==> config.mk <==
export PLATFORM = ihp-sg13g2
export DESIGN_NAME = cache_lookup_assoc
export DESIGN_NICKNAME = d
export VERILOG_FILES = /design/src/rtl/cache_lookup_assoc.sv
export SDC_FILE = /design/constraint.sdc
export NUM_CORES = 2
export LEC_CHECK = 0
export ABC_AREA = 1
export BUFFER_PORTS_ARGS = -buffer_cell sg13g2_buf_2
export CORE_MARGIN = 20
export CORE_UTILIZATION = 55
export DETAILED_ROUTE_END_ITERATION = 8
export HOLD_SLACK_MARGIN = 0.06
export PLACE_DENSITY = 0.77
export REMOVE_ABC_BUFFERS = 1
export SYNTH_ARGS = -nofsm -noshare
export SYNTH_HDL_FRONTEND = slang
export SYNTH_SLANG_ARGS = --single-unit
export TNS_END_PERCENT = 5
==> constraint.sdc <==
create_clock -name CLK -period 4 [get_ports CLK]
set_clock_uncertainty 0.2 [all_clocks]
set_input_delay 0.8 -clock CLK [delete_from_list [all_inputs] [get_ports CLK]]
set_output_delay 0.8 -clock CLK [all_outputs]
set_load 0.01 [all_outputs]
==> src/rtl/cache_lookup_assoc.sv <==
// cache_lookup_assoc: fully-associative tag/data lookup with round-robin fill, in-place update, invalidate and flush
module cache_lookup_assoc #(
  parameter int AW = 32,
  parameter int DW = 32,
  parameter int DEPTH = 32,
  localparam int PW = $clog2(DEPTH)
) (
  input  logic          CLK,
  input  logic          RST,
  input  logic          REQ_VALID,
  input  logic [AW-1:0] REQ_ADDR,
  output logic          RESP_VALID,
  output logic          RESP_HIT,
  output logic [DW-1:0] RESP_DATA,
  input  logic          WE,
  input  logic [AW-1:0] W_ADDR,
  input  logic [DW-1:0] W_DATA,
  input  logic          INV,
  input  logic          FLUSH,
  output logic [PW:0]   OCCUPANCY
);
  logic [DEPTH-1:0] valid, rm, wm;
  logic [AW-1:0] tags [DEPTH];
  logic [DW-1:0] mem [DEPTH];
  logic [PW-1:0] ptr;
  logic [DW-1:0] rdata;
  logic whit, do_inv, do_we;
  // tags are unique among valid entries, so match vectors are one-hot and an OR-select suffices
  always_comb begin
    rm = '0;
    wm = '0;
    rdata = '0;
    for (int i = 0; i < DEPTH; i++) begin
      rm[i] = valid[i] && (tags[i] == REQ_ADDR);
      wm[i] = valid[i] && (tags[i] == W_ADDR);
      rdata = rdata | (rm[i] ? mem[i] : '0);
    end
  end
  assign whit = |wm;
  assign do_inv = INV & ~FLUSH;
  assign do_we = WE & ~INV & ~FLUSH;
  always_ff @(posedge CLK or posedge RST) begin
    if (RST) begin
      valid <= '0;
      ptr <= '0;
      OCCUPANCY <= '0;
      RESP_VALID <= 1'b0;
      RESP_HIT <= 1'b0;
      RESP_DATA <= '0;
    end else begin
      RESP_VALID <= REQ_VALID;
      if (REQ_VALID) begin
        RESP_HIT <= |rm;
        RESP_DATA <= rdata;
      end
      if (FLUSH) begin
        valid <= '0;
        ptr <= '0;
        OCCUPANCY <= '0;
      end else if (do_inv) begin
        valid <= valid & ~wm;
        if (whit) OCCUPANCY <= OCCUPANCY - (PW+1)'(1);
      end else if (do_we && !whit) begin
        valid[ptr] <= 1'b1;
        ptr <= ptr + PW'(1);
        if (!valid[ptr]) OCCUPANCY <= OCCUPANCY + (PW+1)'(1);
      end
    end
  end
  always_ff @(posedge CLK) begin
    if (do_we) begin
      if (whit) begin
        for (int i = 0; i < DEPTH; i++)
          if (wm[i]) mem[i] <= W_DATA;
      end else begin
        tags[ptr] <= W_ADDR;
        mem[ptr] <= W_DATA;
      end
    end
  end
endmodule

==> flow_summary_export.csv <==
group,metric,value,unit
run_status,outcome,"complete, but fails checks",
run_status,violations,"max-fanout violations",
critical_path,worstSetupEndpointType,"register",
sta,maxSlewHeadroom,64.1,%
cells_and_area,nFillCells,22800,
grt,grt_pass1_vias,124000,
synthesis,ys_types,37,
routing,antenna_left,0,
floorplanning,placementRows,176,
synthesis,yosysTopAreaCell,"dfrbpq_1",
grt,antenna_found_initial,8,
clocking,clk_pin_slew_worst_paths,0.03,ns
critical_path,r2r_cells,13,
clocking,post_cts_resized,0,
grt,grt_use_total,21.8,%
place,port_buffers,141,
floorplanning,tapCellCount,0,
routing,dr.pass1.iters,9,
grt,grt_max_degree,17,
critical_path,worst_ep_arrival_time,4.01,ns
floorplanning,dieArea,503000,um^2
clocking,numCtsBuffers,347,
floorplanning,ios,142,
place,dp.cells,19200,
synthesis,synth_most_common_cell,"nand2_1",
sta,fin_crit_sh,96.6,%
place,hpwl,695000,um
sta,finalHoldViolCount,0,
synthesis,synth.avg_cell_area,14.6,um^2
sta,slew_violations,0,
cells_and_area,postLayoutCellArea,275000,um^2
floorplanning,die_y,709,um
critical_path,worstReg2RegStart,"tags[21][29]",
cells_and_area,syn2layout_area_growth,11.6,%
sta,worstMarginPinSlew,0.900,ns
place,place_ws,-0.0889,ns
synthesis,synthTopCellsByArea,"dfrbpq_1, nand2_1, nand2_2",
routing,drt-initial-drc-count,21100,
grt,grt_pass1_wl,1190000,um
clocking,cts-root-buf,"buf_16",
cells_and_area,final_core_util,61.8,%
synthesis,ys_ff_latch,2125,
cells_and_area,drive_gt1_share,16.6,%
pwr,power,53800,uW
critical_path,cp_max_fo,8,
critical_path,cp.required,4.14,ns
routing,routed_wl,891000,um
hold_path,hold_path_class,"reg -> reg",
clocking,cts_max_level,6,
synthesis,synthesis.area,246000,um^2
synthesis,synthCells,16900,
place,placed_area,258000,um^2
pwr,power_density,196,nW/um^2
sta,fin_crit,3.86,ns
job,drv_cap,0,
routing,viasPerCell,7.07,
sta,layout_setup_ws,0.135,ns
sta,drv_fanout,3,
clocking,clk_latency,0.49,ns
sta,rsz0062_at_grt,"no",
floorplanning,initial_core_util,55.4,%
synthesis,yosysSeqAreaShare,42.3,%
grt,grt.overflow.total,0,
critical_path,r2r_slack,0.55,ns
critical_path,critical_path_class,"in -> reg",
cells_and_area,layout.cells.non_filler,19600,
clocking,cts_sinks,2125,
floorplanning,core_area,445000,um^2
clocking,postCtsSetupBuffers,0,
synthesis,yosysWarningCount,1,
clocking,clk_path_buf_depth,4,
critical_path,timing.critical_path.from,"W_ADDR[10]",
routing,routed-via-count,139000,
pwr,ir_drop,11400,uV
critical_path,worstSetupEndpoint,"tags[30][23]",
sta,fmax,259,MHz
clocking,cts_tree,"done",
cells_and_area,layout.nets,19700,
critical_path,r2r-end,"RESP_DATA[28]",
sta,finalSetupViolCount,0,
clocking,hold_buffers,0,
pwr,p_leak,12.4,uW
place,gp_congestion,0.737,
critical_path,start_kind,"input pin",
floorplanning,die_w,709,um
synthesis,synth_top_area_share,42.3,%
routing,remaining_drc_errors,0,
routing,detail_route.wl_per_cell,45.4,um
synthesis,synth_ff_type,"dfrbpq_1",
synthesis,synth_common_cells,"nand2_1, dfrbpq_1, nor2_1",
cells by family after synthesis:
group	synth area share, %
DFF	42.3
AOI/OAI and AO/OA	10.9
xor gates and xnor gates	3.25
buffers and inverters	15.9
and+or+nand+nor	27.7
other	0.00295
final cells by class:
class	instances	area, um^2	area share [%]
inverter	1150	6570	2.39
clock inverter	2	12.7	0.00462
timing repair buffer	2611	29200	10.6
clock buffer	377	17100	6.22
sequential	2125	104000	37.9
antenna	9	49.0	0.0178
tie	2048	14900	5.41
multi-input combinational	11300	103000	37.5
power breakdown:
group / internal (uW) / total, uW / switching, uW
Clock: 13700 / 21000 / 7240
Combinational: 854 / 3300 / 2440
Sequential: 29200 / 29500 / 265
metal layers:
layer	share of wire [%]	GRT usage, %	up-vias	wire length [um]
Metal5	4.7	2.11	-	41600
Metal4	19	7.60	3260	171000
Metal3	42	34.4	14900	370000
Metal2	35	44.5	61600	309000
Metal1	-	-	59100	-
flip-flops by register name, indices dropped and copies added, names as in the netlist:
name and cells:
ptr 5, RESP_HIT 1, OCCUPANCY 6, RESP_DATA 32, mem 1024, valid 32, RESP_VALID 1, tags 1024
metrics by stage:
stage	hold slack [ns]	setup TNS (ns)
detailed placement	0.0877	-3.83
finish	0.0940	0
floorplan	0.0679	-595.72
CTS	0.0951	0
global placement	0.0819	-3.64
global route	0.108	0
worst max-delay path: stages:
cell     delay (ns)
buf_2          0.24
inv_8          0.10
buf_2          0.23
buf_2          0.28
nor2_1         0.09
nor2_1         0.10
nand2_1        0.07
nor2_1         0.07
nand2_1        0.06
nor2_1         0.14
nand3_1        0.33
nand2_2        0.08
nor2_2         0.05
nand2_1        0.08
nor2_2         0.06
nand2_2        0.05
nor2_2         0.09
buf_1          0.24
nand2_2        0.10
buf_8          0.11
buf_2          0.17
buf_1          0.16
buf_1          0.16
nand2_1        0.08
o21ai_1        0.05
cells in the final DEF (no fill, tap or decap), drive strengths merged:
cell type / instances
a21o: 1
a21oi: 384
a221oi: 50
a22oi: 1019
and2: 66
and3: 1
and4: 2
antennanp: 9
buf: 2988
dfrbpq: 2125
inv: 1152
nand2: 4444
nand2b: 25
nand3: 1231
nand3b: 6
nand4: 223
nor2: 1531
nor2b: 251
nor3: 222
nor4: 23
o21ai: 1268
or2: 1
or3: 11
tiehi: 2048
xnor2: 439
xor2: 113
worst min path at each step:
| stage | startpoint | end | slack, ns | cells after the start |
|---|---|---|---|---|
| after CTS | mem[31][0] | mem[31][0] | 0.1 | 2 |
| after detailed placement | mem[1][6] | mem[1][6] | 0.09 | 2 |
| after floorplan | tags[14][26] | tags[14][26] | 0.07 | 2 |
| after global placement | tags[14][26] | tags[14][26] | 0.08 | 2 |
| after global routing | mem[1][13] | mem[1][13] | 0.11 | 2 |
| final | mem[14][5] | mem[14][5] | 0.09 | 2 |
Power figures use the tool's default switching activity.
